[src/rtl/instr_fetch_unit_pkg.sv]
`default_nettype none
// ============================================================================
// Module      : instr_fetch_unit_pkg
// Description : Shared constants and fetch FSM encoding for the fetch/decode path.
// Revision    : 1.0 - initial release
// ============================================================================
package instr_fetch_unit_pkg;

  localparam int XLEN = 32;

  localparam logic [6:0] OPC_RTYPE  = 7'b0110011;
  localparam logic [6:0] OPC_ITYPE  = 7'b0010011;
  localparam logic [6:0] OPC_LOAD   = 7'b0000011;
  localparam logic [6:0] OPC_STORE  = 7'b0100011;
  localparam logic [6:0] OPC_BRANCH = 7'b1100011;

  localparam logic [XLEN-1:0] NOP_INSN = 32'h0000_0013;

  typedef enum logic [1:0] {
    ST_FETCH = 2'd0,
    ST_WAIT  = 2'd1,
    ST_DROP  = 2'd2,
    ST_HALT  = 2'd3
  } fetch_state_t;

endpackage
`default_nettype wire

[src/rtl/instr_fetch_unit_fetch_queue.sv]
`default_nettype none
// ============================================================================
// Module      : fetch_queue
// Description : Synchronous FIFO with push/pop/flush, occupancy count and flags.
// Revision    : 1.0 - initial release
// ============================================================================
module fetch_queue #(
  parameter  int WIDTH = 64,
  parameter  int DEPTH = 2,
  localparam int AW    = $clog2(DEPTH),
  localparam int CW    = $clog2(DEPTH) + 1
) (
  input  logic             clk,
  input  logic             reset,
  input  logic             push,
  input  logic [WIDTH-1:0] push_data,
  input  logic             pop,
  input  logic             flush,
  output logic [WIDTH-1:0] head,
  output logic [CW-1:0]    count,
  output logic             full,
  output logic             empty
);

  logic [WIDTH-1:0] r_mem [DEPTH];
  logic [AW-1:0]    r_wr_ptr;
  logic [AW-1:0]    r_rd_ptr;
  logic [CW-1:0]    r_count;

  // Storage is not reset; readers qualify the head with empty.
  always_ff @(posedge clk) begin
    if (push) begin
      r_mem[r_wr_ptr] <= push_data;
    end
  end

  always_ff @(posedge clk) begin
    if (reset || flush) begin
      r_wr_ptr <= '0;
      r_rd_ptr <= '0;
      r_count  <= '0;
    end else begin
      if (push) begin
        r_wr_ptr <= r_wr_ptr + AW'(1);
      end
      if (pop) begin
        r_rd_ptr <= r_rd_ptr + AW'(1);
      end
      case ({push, pop})
        2'b10:   r_count <= r_count + CW'(1);
        2'b01:   r_count <= r_count - CW'(1);
        default: r_count <= r_count;
      endcase
    end
  end

  assign head  = r_mem[r_rd_ptr];
  assign count = r_count;
  assign full  = (r_count == CW'(DEPTH));
  assign empty = (r_count == '0);

endmodule
`default_nettype wire

[src/rtl/instr_fetch_unit.sv]
`default_nettype none
// ============================================================================
// Module      : instr_fetch_unit
// Description : PC owner, single-outstanding imem fetcher and 2-entry decode queue.
//               IFETCH_MISALIGN_TRAP_EN adds a sticky misaligned-redirect halt.
// Revision    : 1.0 - initial release
// ============================================================================
module instr_fetch_unit
  import instr_fetch_unit_pkg::*;
#(
  parameter logic [31:0] RESET_PC = 32'h0000_0000,
  parameter int          QDEPTH   = 2
) (
  input  logic        clk,
  input  logic        reset,
  output logic        imem_req_valid,
  input  logic        imem_req_ready,
  output logic [31:0] imem_req_addr,
  input  logic        imem_rsp_valid,
  input  logic [31:0] imem_rsp_data,
  output logic        inst_valid,
  output logic [31:0] inst,
  output logic [31:0] inst_pc,
  input  logic        inst_ready,
  input  logic        redirect_valid,
  input  logic [31:0] redirect_pc
`ifdef IFETCH_MISALIGN_TRAP_EN
  ,
  output logic        fetch_misalign
`endif
);

  localparam int                 c_cnt_w  = $clog2(QDEPTH) + 1;
  localparam logic [c_cnt_w-1:0] c_qdepth = c_cnt_w'(QDEPTH);

  fetch_state_t      r_state, w_state_nxt;
  logic [XLEN-1:0]   r_fetch_pc, w_fetch_pc_nxt;
  logic [XLEN-1:0]   r_req_pc, w_req_pc_nxt;
  logic [XLEN-1:0]   w_redirect_pc;
  logic              w_redirect_trap;
  logic              w_halt_busy;
  logic              w_outstanding;
  logic              w_req_valid;

  logic              w_q_push, w_q_pop, w_q_flush;
  logic [2*XLEN-1:0] w_q_head;
  logic [c_cnt_w-1:0] w_q_count;
  logic              w_q_full, w_q_empty;

`ifdef IFETCH_MISALIGN_TRAP_EN
  logic r_misalign, r_halt_pend;

  assign w_redirect_pc   = redirect_pc;
  assign w_redirect_trap = (redirect_pc[1:0] != 2'b00);
  assign w_halt_busy     = r_halt_pend;

  // A request still in flight when halting must be drained before fetching again.
  always_ff @(posedge clk) begin
    if (reset) begin
      r_misalign  <= 1'b0;
      r_halt_pend <= 1'b0;
    end else if (redirect_valid) begin
      r_misalign  <= w_redirect_trap;
      r_halt_pend <= w_redirect_trap && w_outstanding;
    end else if (r_state == ST_HALT) begin
      r_halt_pend <= r_halt_pend && !imem_rsp_valid;
    end
  end

  assign fetch_misalign = r_misalign;
`else
  assign w_redirect_pc   = {redirect_pc[XLEN-1:2], redirect_pc[1:0] & 2'b00};
  assign w_redirect_trap = 1'b0;
  assign w_halt_busy     = 1'b0;
`endif

  always_ff @(posedge clk) begin
    if (reset) begin
      r_state    <= ST_FETCH;
      r_fetch_pc <= RESET_PC;
      r_req_pc   <= RESET_PC;
    end else begin
      r_state    <= w_state_nxt;
      r_fetch_pc <= w_fetch_pc_nxt;
      r_req_pc   <= w_req_pc_nxt;
    end
  end

  always_comb begin
    w_state_nxt    = r_state;
    w_fetch_pc_nxt = r_fetch_pc;
    w_req_pc_nxt   = r_req_pc;
    w_req_valid    = 1'b0;
    w_q_push       = 1'b0;
    w_q_pop        = 1'b0;
    w_q_flush      = 1'b0;
    // True when a response is still owed to us after this cycle.
    w_outstanding  = ((r_state == ST_WAIT) || (r_state == ST_DROP) ||
                      ((r_state == ST_HALT) && w_halt_busy)) && !imem_rsp_valid;

    if (redirect_valid) begin
      w_q_flush      = 1'b1;
      w_fetch_pc_nxt = w_redirect_pc;
      if (w_redirect_trap) begin
        w_state_nxt = ST_HALT;
      end else if (w_outstanding) begin
        w_state_nxt = ST_DROP;
      end else begin
        w_state_nxt = ST_FETCH;
      end
    end else begin
      w_q_pop = !w_q_empty && inst_ready;
      case (r_state)
        ST_FETCH: begin
          w_req_valid = (w_q_count < c_qdepth);
          if (w_req_valid && imem_req_ready) begin
            w_req_pc_nxt   = r_fetch_pc;
            w_fetch_pc_nxt = r_fetch_pc + 32'd4;
            w_state_nxt    = ST_WAIT;
          end
        end
        ST_WAIT: begin
          if (imem_rsp_valid) begin
            w_q_push    = !w_q_full;
            w_state_nxt = ST_FETCH;
          end
        end
        ST_DROP: begin
          if (imem_rsp_valid) begin
            w_state_nxt = ST_FETCH;
          end
        end
        ST_HALT: begin
          w_state_nxt = ST_HALT;
        end
        default: begin
          w_state_nxt = ST_FETCH;
        end
      endcase
    end
  end

  fetch_queue #(
    .WIDTH (2*XLEN),
    .DEPTH (QDEPTH)
  ) u_fetch_queue (
    .clk       (clk),
    .reset     (reset),
    .push      (w_q_push),
    .push_data ({imem_rsp_data, r_req_pc}),
    .pop       (w_q_pop),
    .flush     (w_q_flush),
    .head      (w_q_head),
    .count     (w_q_count),
    .full      (w_q_full),
    .empty     (w_q_empty)
  );

  assign imem_req_valid = w_req_valid && !reset;
  assign imem_req_addr  = r_fetch_pc;
  assign inst_valid     = !w_q_empty && !reset;
  assign inst           = inst_valid ? w_q_head[2*XLEN-1:XLEN] : '0;
  assign inst_pc        = inst_valid ? w_q_head[XLEN-1:0] : '0;

endmodule
`default_nettype wire
[config.mk]
export PLATFORM = asap7
export DESIGN_NAME = instr_fetch_unit
export DESIGN_NICKNAME = d
export VERILOG_FILES = /design/src/rtl/instr_fetch_unit_pkg.sv /design/src/rtl/instr_fetch_unit_fetch_queue.sv /design/src/rtl/instr_fetch_unit.sv
export SDC_FILE = /design/constraint.sdc
export NUM_CORES = 1
export LEC_CHECK = 0
export ABC_AREA = 0
export BUFFER_PORTS_ARGS = -buffer_cell BUFx4_ASAP7_75t_R
export CORE_MARGIN = 1.2
export CORE_UTILIZATION = 59
export CORNER = WC
export CTS_BUF_LIST = BUFx8_ASAP7_75t_R
export DETAILED_ROUTE_END_ITERATION = 10
export PLACE_DENSITY = 0.85
export SETUP_SLACK_MARGIN = 5.0
export SLEW_MARGIN = 20
export SYNTH_ARGS = -nofsm -noshare
export SYNTH_HDL_FRONTEND = slang
export SYNTH_HIERARCHICAL = 1
export SYNTH_MINIMUM_KEEP_SIZE = 0
export SYNTH_SLANG_ARGS = --single-unit
[constraint.sdc]
# times in ps, capacitances in fF
create_clock -name clk -period 650 [get_ports clk]
set_clock_uncertainty 5 [all_clocks]
set_input_delay 97.5 -clock clk [delete_from_list [all_inputs] [get_ports clk]]
set_output_delay 97.5 -clock clk [all_outputs]
set_load 2 [all_outputs]
==> key figures, run 1 <==
Status
  • Status: finished clean

CTS
  • CTS Hold Bufs: 0
  • Latest clock arrival within the worst-skew pair: 94 ps
  • Clock Pin Slew Worst Setup and Hold Paths: 30 ps
  • Number of buffers created by CTS: 17
  • TritonCTS clock tree: done
  • CTS sink count: 195
  • Post-CTS setup buffer count: 0
  • Post-CTS Resized: 0
  • H-tree levels: 4
  • Max Root-Sink Buffers: 2
  • Clock root buffer: BUFx8

Logic synthesis
  • Largest family of logic cells by synthesized area: simple AND/OR/NAND/NOR gates
  • Synth warnings: 33
  • Adder-cell share of the synthesized area: 0
  • Post-Syn Area: 144 um2
  • Compound-Gate Fraction of Synth Area: 0.194
  • Synth cell count leaders: 195 x DFFHQNx1, 142 x NOR2x1, 140 x INVx1
  • Top FF cell, synth: DFFHQNx1
  • Synth Register Bits: 195
  • Syn Area/Cell: 0.122 um2
  • Area share of the largest cell type after synthesis: 0.394
  • XOR/XNOR Fraction of Synth Area: 0.0127
  • Post-synth ARST share: 0
  • Synth cell types: 36
  • Syn Inst Count: 1180
  • Synth area leaders: DFFHQNx1 39%, NOR2x1 8.6%, NAND2x1 6.1%
  • Most common cell in the synthesized netlist: DFFHQNx1
  • Seq/Total Area, Yosys: 0.394
  • Yosys top cell by area: DFFHQNx1
  • Simple-Gate Fraction of Synth Area: 0.273

Floorplan
  • Io pins: 168
  • Die W: 18.0 um
  • Row count: 57
  • Die height: 18.0 um
  • Full die area: 326 um2
  • Initial Util: 0.603
  • Core area: 239 um2

Route
  • Vias per cell: 6.74
  • Total Routed Length: 2.50 mm
  • Wire per inst: 1.80 um
  • Drt drc: 0
  • Via Count: 9386
  • Antenna viol nets, final: 0
  • Initial DRC Count: 240
  • 1st-pass router iterations: 3

Timing
  • Final Setup Violations: 0
  • Rel. slew slack: 0.233
  • RSZ-0062 raised after global routing: false
  • Max Fclk: 1670 MHz
  • Final period utilization: 0.921
  • Final Max Tran Viols: 0
  • Worst Tran Pin Value: 245 ps
  • Hold Fails Final Rpt: 0
  • Fin crit period: 598 ps
  • Setup TNS: 0 ps

Critical path
  • Worst EP arrival: 496 ps
  • Most used cell, CP: AND2x2
  • CP Buf/Inv Count: 2
  • CP Launch Type: flip-flop
  • Cell family with most CP delay: buffers and inverters
  • Slowest-stage cell, CP: BUFx3
  • CP Capture Type: output port
  • Critical-path maximum fanout: 65
  • Slowest stage delay, CP: 112 ps
  • Crit path cell chain: AND2x2 > NOR2x1 > BUFx3 > AND2x2 > BUFx4
  • Critical Path RT: 548 ps
  • CP Class: flip-flop to output port

Layout
  • Fin nets: 1337
  • Share of cells above drive strength 1: 0.379
  • Synth-to-Final Area Change: 10.8%
  • # fillers: 1288
  • Diode count: 0
  • Final Util: 0.668

Global route
  • Largest net degree at the start of global routing: 84
  • Total gr overflow: 0
  • Gr usage total: 0.0931
  • Vias in the first global route: 8646
  • First-pass GRT wire length: 4.05 mm

Pwr
  • PD cells: 4330 nW/um2
  • Tot Pwr: 693 uW
  • Highest ir drop seen on vdd: 1830 uV
  • Leak: 2.19 uW

Placement
  • Routability cong.: 0.542
  • Port Buf Inserts: 163
  • Dpl hpwl: 1.80 mm

Hold path
  • HP Class: input port to flip-flop

Job
  • Max Cap Viol: 0
-- state kept, by name (all words and copies together) (netlist names), named ones only --
name	count
r_req_pc	30
u_fetch_queue/r_mem	128
u_fetch_queue/r_rd_ptr	1
u_fetch_queue/r_wr_ptr	1
u_fetch_queue/count	2
r_state	2
imem_req_addr	30
-- layout make-up --
cell class	instances	area, um2	area share
multi-input cells	722	69.4	0.434
clock buffers	17	2.97	0.0186
flip-flops and latches	195	56.9	0.356
inverters	142	6.27	0.0392
repair buffers	183	18.8	0.117
tie cells	6	0.262	0.00164
clock inverters	13	2.10	0.0131
well taps	114	3.32	0.0208
-- cell usage in the layout (no fill, tap or decap), types with 9 or more instances in the layout --
cell / synthesis / routed
DFFHQNx1: 195 / 194
BUFx4: 0 / 163
NOR2x1: 142 / 142
INVx1: 140 / 140
NAND2x1: 101 / 101
AND2x2: 82 / 82
AO21x1: 82 / 82
OA21x2: 76 / 76
AO21x2: 56 / 56
OA211x2: 37 / 37
OR3x1: 37 / 37
OR4x1: 23 / 23
BUFx8: 0 / 17
AND3x1: 13 / 13
OR5x1: 10 / 10
OAI21x1: 9 / 9
-- logic make-up (layout without fill, tap and decap cells) --
kind of cell / count (synthesis) / in the layout
compound gates: 276 / 276
xor+xnor: 11 / 11
buf+inv: 262 / 355
flops: 195 / 195
other cells: 1 / 6
simple gates: 435 / 435
-- stage by stage --
step                      instance area (um2)  cells  setup WS, ps  hold WS, ps
after detailed placement                  155   1362           108          101
final                                     160   1392          51.7         41.1
after global placement                    155   1360           116          101
after CTS                                 160   1392          49.5         38.6
after floorplan                           145   1185           100         97.4
after global routing                      160   1392          25.9         34.3
-- power by group --
part	switching (uW)	internal, uW
registers	29.6	337
logic	51.0	92.7
clock network	102	78.8
total	183	508
-- final timing paths --
kind / cells past startpoint / start / to / slack (ps)
max: 5 / u_fetch_queue/count[0] / inst_pc[3] / 52
min: 2 / redirect_pc[30] / imem_req_addr[30] / 41
max reg2reg: 9 / u_fetch_queue/count[1] / u_fetch_queue/r_mem[1][11] / 100
min reg2reg: 2 / r_req_pc[17] / u_fetch_queue/r_mem[0][17] / 99
-- per-layer routing --
layer	share of wire	global-route usage	wire length, um
M2	0.41	0.230	1020
M3	0.45	0.172	1130
M4	0.11	0.0323	269
M5	0.031	0.0234	78
M6	0	0	0
M7	0	0	0
No activity file was read; power rests on OpenSTA's default activity.
==> run 2: changes to the inputs <==
--- a/config.mk
+++ b/config.mk
@@ -8,15 +8,12 @@
 export ABC_AREA = 0
 export BUFFER_PORTS_ARGS = -buffer_cell BUFx4_ASAP7_75t_R
-export CORE_MARGIN = 1.2
 export CORE_UTILIZATION = 59
 export CORNER = WC
 export CTS_BUF_LIST = BUFx8_ASAP7_75t_R
 export DETAILED_ROUTE_END_ITERATION = 10
-export PLACE_DENSITY = 0.85
+export PLACE_DENSITY = 0.86
 export SETUP_SLACK_MARGIN = 5.0
 export SLEW_MARGIN = 20
 export SYNTH_ARGS = -nofsm -noshare
 export SYNTH_HDL_FRONTEND = slang
-export SYNTH_HIERARCHICAL = 1
-export SYNTH_MINIMUM_KEEP_SIZE = 0
 export SYNTH_SLANG_ARGS = --single-unit
==> constraint.sdc (replaced) <==
# times in ps, capacitances in fF
create_clock -name clk -period 650 [get_ports clk]
set_clock_uncertainty 5 [all_clocks]
set_input_delay 32.5 -clock clk [delete_from_list [all_inputs] [get_ports clk]]
set_output_delay 32.5 -clock clk [all_outputs]
set_load 2 [all_outputs]
==> run 2 against run 1 <==
Sequential share of layout area up 0.26 points. Maximum frequency up 4.0%. Combinational power down 29%. Core utilization up 2.5 points. Register-to-register slack better by 28 ps. Count of clock-buffer cells in the layout up 1. Synthesized cell count down 6.6%. First-iteration DRC count up 14%. Wire length up 4.0%. Final cell count down 5.0%. Area after synthesis down 5.7%. Largest power group unchanged.
==> key figures, run 2 <==
Status
  • Status: finished clean

Route
  • Wire length on M3: 1.25 mm (+10%)
  • DRT M2 WL: 983 um (-3.8%)
  • Total Routed Length: 2.60 mm (+4.0%)
  • Via Count: 9430 (+0.47%)
  • Routed wl M4: 307 um (+14%)
  • Initial DRC Count: 273 (+14%)
  • Antenna viol nets, final: 0 (unchanged)
  • Wire per inst: 1.97 um (+9.5%)
  • 1st-pass router iterations: 4 (+1)
  • Drt drc: 0 (unchanged)
  • Vias per cell: 7.13 (+5.8%)

Logic synthesis
  • Most common cell in the synthesized netlist: DFFHQNx1
  • Top FF cell, synth: DFFHQNx1
  • Synth area leaders: DFFHQNx1 41%, BUFx2 9.3%, OA211x2 8.8%
  • Syn Inst Count: 1102 (-6.6%)
  • Area share of the largest cell type after synthesis: 0.409 (+0.0154)
  • Post-Syn Area: 136 um2 (-5.7%)
  • Synth cell count leaders: 191 x DFFHQNx1, 174 x BUFx2, 133 x NAND2x1
  • Syn Area/Cell: 0.123 um2 (+0.93%)
  • Post-synth ARST share: 0 (unchanged)
  • Synth cell types: 32 (-11%)
  • Synth Register Bits: 191 (-2.1%)
  • Yosys top cell by area: DFFHQNx1
  • Seq/Total Area, Yosys: 0.409 (+0.0154)
  • Synth warnings: 1 (-97%)

Critical path
  • Critical Path RT: 613 ps (+65 ps)
  • Worst EP arrival: 538 ps (+42 ps)
  • Critical-path maximum fanout: 36 (-45%)
  • CP Class: flip-flop to output port
  • CP Capture Type: output port
  • Slowest-stage cell, CP: DFFHQNx1
  • CP Launch Type: flip-flop
  • Slowest stage delay, CP: 115 ps (+3 ps)
  • Crit path cell chain: INVx1 > OA21x2 > BUFx6f > OA211x2 > BUFx4

Floorplan
  • Die height: 17.2 um (-4.7%)
  • Row count: 55 (-3.5%)
  • Core area: 225 um2 (-6.2%)
  • Initial Util: 0.606 (+0.00285)
  • Io pins: 168 (unchanged)
  • Full die area: 295 um2 (-9.3%)
  • Die W: 17.2 um (-4.7%)

Global route
  • Total gr overflow: 0 (unchanged)
  • First-pass GRT wire length: 4.08 mm (+0.74%)
  • Largest net degree at the start of global routing: 53 (-37%)
  • Vias in the first global route: 8390 (-3.0%)
  • Gr usage total: 0.104 (+0.0109)

Layout
  • Most frequent cells in the layout: 189 x DFFHQNx1, 161 x BUFx4, 133 x NAND2x1
  • Commonest non-fill, non-tap cell in the layout: DFFHQNx1
  • # fillers: 1105 (-14%)
  • Fin nets: 1269 (-5.1%)
  • Biggest register: u_fetch_queue.r_mem
  • Max FFs per register: 124 (-3.1%)
  • Sequential cell area: 55.7 um2 (-2.0%)
  • Synth-to-Final Area Change: 14.3%
  • Final Instance Area: 156 um2 (-2.7%)
  • Share of cells above drive strength 1: 0.428 (+0.0487)
  • Diode count: 0 (unchanged)
  • Multi-input logic area: 62.9 um2 (-9.3%)

Timing
  • Hold Fails Final Rpt: 0 (unchanged)
  • Final Setup Violations: 0 (unchanged)
  • Setup TNS: 0 ps (unchanged)
  • Rel. slew slack: 0.265 (+0.0314)
  • Hold slack final: 3.19 ps (-37.9 ps)
  • Fin crit period: 575 ps (-23.0 ps)
  • Worst Tran Pin Value: 235 ps (-10.0 ps)
  • RSZ-0062 raised after global routing: false
  • Final period utilization: 0.885 (-0.0354)
  • Max Fclk: 1740 MHz (+4.0%)
  • Final Max Tran Viols: 0 (unchanged)

Placement
  • Placed inst area: 145 um2 (-6.6%)
  • Routability cong.: 0.550 (+1.5%)
  • Dpl hpwl: 1.76 mm (-2.2%)
  • Port Buf Inserts: 161 (-1.2%)

CTS
  • Post-CTS setup buffer count: 0 (unchanged)
  • CTS sink count: 191 (-2.1%)
  • TritonCTS clock tree: done
  • Clock Pin Slew Worst Setup and Hold Paths: 30 ps (about the same)
  • H-tree levels: 4 (unchanged)
  • Number of buffers created by CTS: 17 (unchanged)
  • Clock root buffer: BUFx8
  • Latest clock arrival within the worst-skew pair: 93 ps (about the same)
  • Max Root-Sink Buffers: 2 (unchanged)

Hold path
  • HP Class: input port to flip-flop

Job
  • Max Cap Viol: 0 (unchanged)

Pwr
  • Tot Pwr: 652 uW (-6.0%)
  • PD cells: 4190 nW/um2 (-3.3%)
  • Highest ir drop seen on vdd: 1900 uV (+3.8%)
  • Leak: 2.18 uW (-0.66%)
## run 2: final cells by class
| class | instances | share of cell area |
|---|---|---|
| Clock inverter | 14 | 0.0159 |
| Tap cell | 110 | 0.0206 |
| Clock buffer | 18 | 0.0202 |
| Tie cell | 4 | 0.00112 |
| Sequential cell | 191 | 0.358 |
| Multi-Input combinational cell | 631 | 0.404 |
| Inverter | 102 | 0.0288 |
| Timing Repair Buffer | 252 | 0.151 |
## run 2: final timing paths
kind / to / slack (ps) / start / cells after the start
min reg2reg: u_fetch_queue.r_mem[0][4] / 76 / u_fetch_queue.r_mem[0][4] / 1
max reg2reg: u_fetch_queue.r_mem[1][14] / 128 / u_fetch_queue.count[1] / 6
min: imem_req_addr[4] / 3 / redirect_pc[4] / 4
max: inst[13] / 75 / u_fetch_queue.count[1] / 5
## run 2: repair_timing
action / 4_1_cts / 5_1_grt
hold endpoints to repair: 54 / 18
setup endpoints to repair: 0 / 0
resized for setup: 0 / 0
hold buffers: 54 / 18
## run 2: through the flow
stage / setup slack [ps] / util / instances
after floorplan: 189 / - / 1105
after global placement: 144 / 0.645 / 1218
after detailed placement: 129 / 0.645 / 1218
after CTS: 77.5 / 0.687 / 1304
after global routing: 53.7 / 0.693 / 1322
final: 74.7 / 0.693 / 1322
## run 2: cell families after synthesis
family          synth area share
xor+xnor                  0.0179
buf+inv                    0.128
compound gates             0.226
other cells             0.000321
simple gates               0.218
flops                      0.409
## run 2: power by group
group	leakage [uW]	total, uW	switching (uW)	internal, uW
registers	0.536	358	29.6	328
clock network	0.0854	191	106	85.0
logic	1.55	103	38.3	62.9
## run 2: layer usage
metal	up-vias	track usage	part of all wire
M2	4956	0.247	0.38
M7	-	0	0
M3	621	0.200	0.48
M6	0	0	0
M5	0	0.0244	0.024
M4	91	0.0386	0.12
M1	3762	-	-
## run 2: critical path: cells and delay by family (launching register included)
family	cells	cell delay [ps]
AO/OA/AOI/OAI	2	160
buffers and inverters	3	158
flip-flops	1	115
==> run 3: changes to the inputs <==
CORE_ASPECT_RATIO = 0.9   (was unset)
==> run 3 against run 2 <==
Critical path type unchanged. Final cell count decreased by 0.38%. Design area shrank 0.25%. Global-route usage grew 0.33 points. Core utilization is 1.2 points lower. Total power decreased by 0.36%. Maximum frequency shrank 1.8%. Wire length grew 1.6%. Die area about the same. Worst setup slack got worse by 10 ps. Worst hold slack better by 1.5 ps. Highest routed layer unchanged. Sequential share of layout area grew 0.091 points. Sequential power barely moved.
==> key figures, run 3 (same netlist as run 2, synthesis figures left out) <==
Timing
  • Hold Fails Final Rpt: 0 (unchanged)
  • Worst Tran Pin Value: 237 ps (+1.42 ps)
  • Rel. slew slack: 0.260 (-0.00445)
  • Final period utilization: 0.901 (+0.0160)
  • Final Setup Violations: 0 (unchanged)
  • Fin crit period: 586 ps (+10.4 ps)
  • Final Max Tran Viols: 0 (unchanged)
  • Setup TNS: 0 ps (unchanged)
  • RSZ-0062 raised after global routing: false
  • Hold slack final: 4.64 ps (+1.45 ps)
  • Max Fclk: 1710 MHz (-1.8%)

CTS
  • Post-CTS Resized: 0 (unchanged)
  • Clock Pin Slew Worst Setup and Hold Paths: 29 ps (about the same)
  • Clock root buffer: BUFx8
  • Latest clock arrival within the worst-skew pair: 94 ps (about the same)
  • Max Root-Sink Buffers: 2 (unchanged)
  • CTS sink count: 191 (unchanged)
  • Number of buffers created by CTS: 17 (unchanged)
  • H-tree levels: 4 (unchanged)
  • TritonCTS clock tree: done

Critical path
  • Internal reg-to-reg setup slack: 155 ps (+27 ps)
  • CP Launch Type: flip-flop
  • Crit path cell chain: INVx1 > OA21x2 > BUFx6f > OA211x2 > BUFx4
  • CP Buf/Inv Count: 3 (unchanged)
  • Critical Path RT: 613 ps (about the same)
  • CP Capture Type: output port
  • Critical-path maximum fanout: 32 (-11%)
  • CP Class: flip-flop to output port
  • Worst EP arrival: 548 ps (+10 ps)
  • Slowest stage delay, CP: 114 ps (about the same)
  • Cell family with most CP delay: buffers and inverters
  • Slowest-stage cell, CP: DFFHQNx1

Layout
  • Commonest non-fill, non-tap cell in the layout: DFFHQNx1
  • Final Instance Area: 155 um2 (-0.25%)
  • # fillers: 1125 (+1.8%)
  • Diode count: 0 (unchanged)
  • Fin nets: 1268 (-0.079%)
  • Max FFs per register: 124 (unchanged)
  • Most frequent cells in the layout: 189 x DFFHQNx1, 161 x BUFx4, 133 x NAND2x1
  • Biggest register: u_fetch_queue.r_mem
  • Synth-to-Final Area Change: 14.1%
  • Sequential cell area: 55.7 um2 (unchanged)
  • Share of cells above drive strength 1: 0.428 (-0.000472)
  • Multi-input logic area: 62.9 um2 (unchanged)

Route
  • Total Routed Length: 2.64 mm (+1.6%)
  • Via Count: 9554 (+1.3%)
  • Vias per cell: 7.25 (+1.7%)
  • Drt drc: 0 (unchanged)
  • Antenna viol nets, final: 0 (unchanged)
  • Wire per inst: 2.01 um (+2.0%)
  • 1st-pass router iterations: 4 (unchanged)
  • Initial DRC Count: 222 (-19%)

Pwr
  • Highest ir drop seen on vdd: 2010 uV (+5.7%)
  • Tot Pwr: 650 uW (-0.36%)
  • Leak: 2.16 uW (-0.68%)
  • PD cells: 4190 nW/um2 (-0.11%)

Placement
  • Port Buf Inserts: 161 (unchanged)
  • Placed inst area: 144 um2 (-0.26%)
  • Routability cong.: 0.553 (+0.60%)
  • Dpl hpwl: 1.77 mm (+0.79%)

Global route
  • Largest net degree at the start of global routing: 53 (unchanged)
  • Vias in the first global route: 8711 (+3.8%)
  • Gr usage total: 0.107 (+0.00330)
  • Total gr overflow: 0 (unchanged)
  • First-pass GRT wire length: 4.14 mm (+1.5%)

Floorplan
  • Die W: 18.0 um (+4.8%)
  • Io pins: 168 (unchanged)
  • Initial Util: 0.597 (-0.00911)
  • Core area: 228 um2 (+1.5%)
  • Die height: 16.4 um (-4.5%)
  • Full die area: 295 um2 (about the same)
  • Row count: 53 (-3.6%)

Status
  • Status: finished clean

Job
  • Max Cap Viol: 0 (unchanged)

Hold path
  • HP Class: input port to flip-flop
[run 3: cell types whose count changed in the layout (fill, tap and decap cells not counted), sizes merged]
cell and change:
BUF -2, INV +1
[run 3: stage by stage]
| step | utilization | cells | worst slack [ps] |
|---|---|---|---|
| 2_1_floorplan | - | 1105 | 189 |
| 3_3_place_gp | 0.633 | 1212 | 168 |
| 3_5_place_dp | 0.633 | 1212 | 166 |
| 4_1_cts | 0.673 | 1292 | 64.9 |
| 5_1_grt | 0.681 | 1317 | 40.8 |
| 6_report | 0.681 | 1317 | 64.3 |
[run 3: final timing paths]
| kind | from | end | cells after the start |
|---|---|---|---|
| max | u_fetch_queue.count[1] | inst_pc[12] | 5 |
| min reg2reg | u_fetch_queue.r_mem[0][5] | u_fetch_queue.r_mem[0][5] | 1 |
| max reg2reg | imem_req_addr[6] | imem_req_addr[21] | 5 |
| min | imem_rsp_data[25] | u_fetch_queue.r_mem[0][57] | 3 |
[run 3: worst register-to-register path, stage by stage, from the launching register on]
cell      delay (ps)
DFFHQNx1         110
OR5x1             81
OR3x1            100
OR4x1             89
OA211x2           57
AO221x1           47
[run 3: repair_timing]
action                                  4_1_cts  5_1_grt
hold endpoints to repair                     54       25
setup buffers                                 0        0
endpoints found under the setup margin        0        0
hold buffers                                 48       25
[run 3: cell type report]
cell class / count / share of cell area
multi-input cells: 631 / 0.405
well taps: 106 / 0.0199
inverters: 102 / 0.0288
clock inverters: 15 / 0.0165
clock buffers: 17 / 0.0192
tie cells: 4 / 0.00113
flip-flops and latches: 191 / 0.359
repair buffers: 251 / 0.150
[run 3: metal layers]
| layer | wire [um] | GRT usage | vias to the layer above |
|---|---|---|---|
| M1 | - | - | 3761 |
| M2 | 973 | 0.250 | 5039 |
| M3 | 1250 | 0.208 | 638 |
| M4 | 317 | 0.0390 | 116 |
| M5 | 108 | 0.0289 | 0 |
| M6 | 0 | 0 | 0 |
| M7 | 0 | 0 | - |
[run 3: report_power, final]
part	switching [uW]	leakage [uW]	internal, uW
clock network	106	0.0825	81.3
logic	38.8	1.54	63.1
registers	30.0	0.536	328
total	175	2.16	472
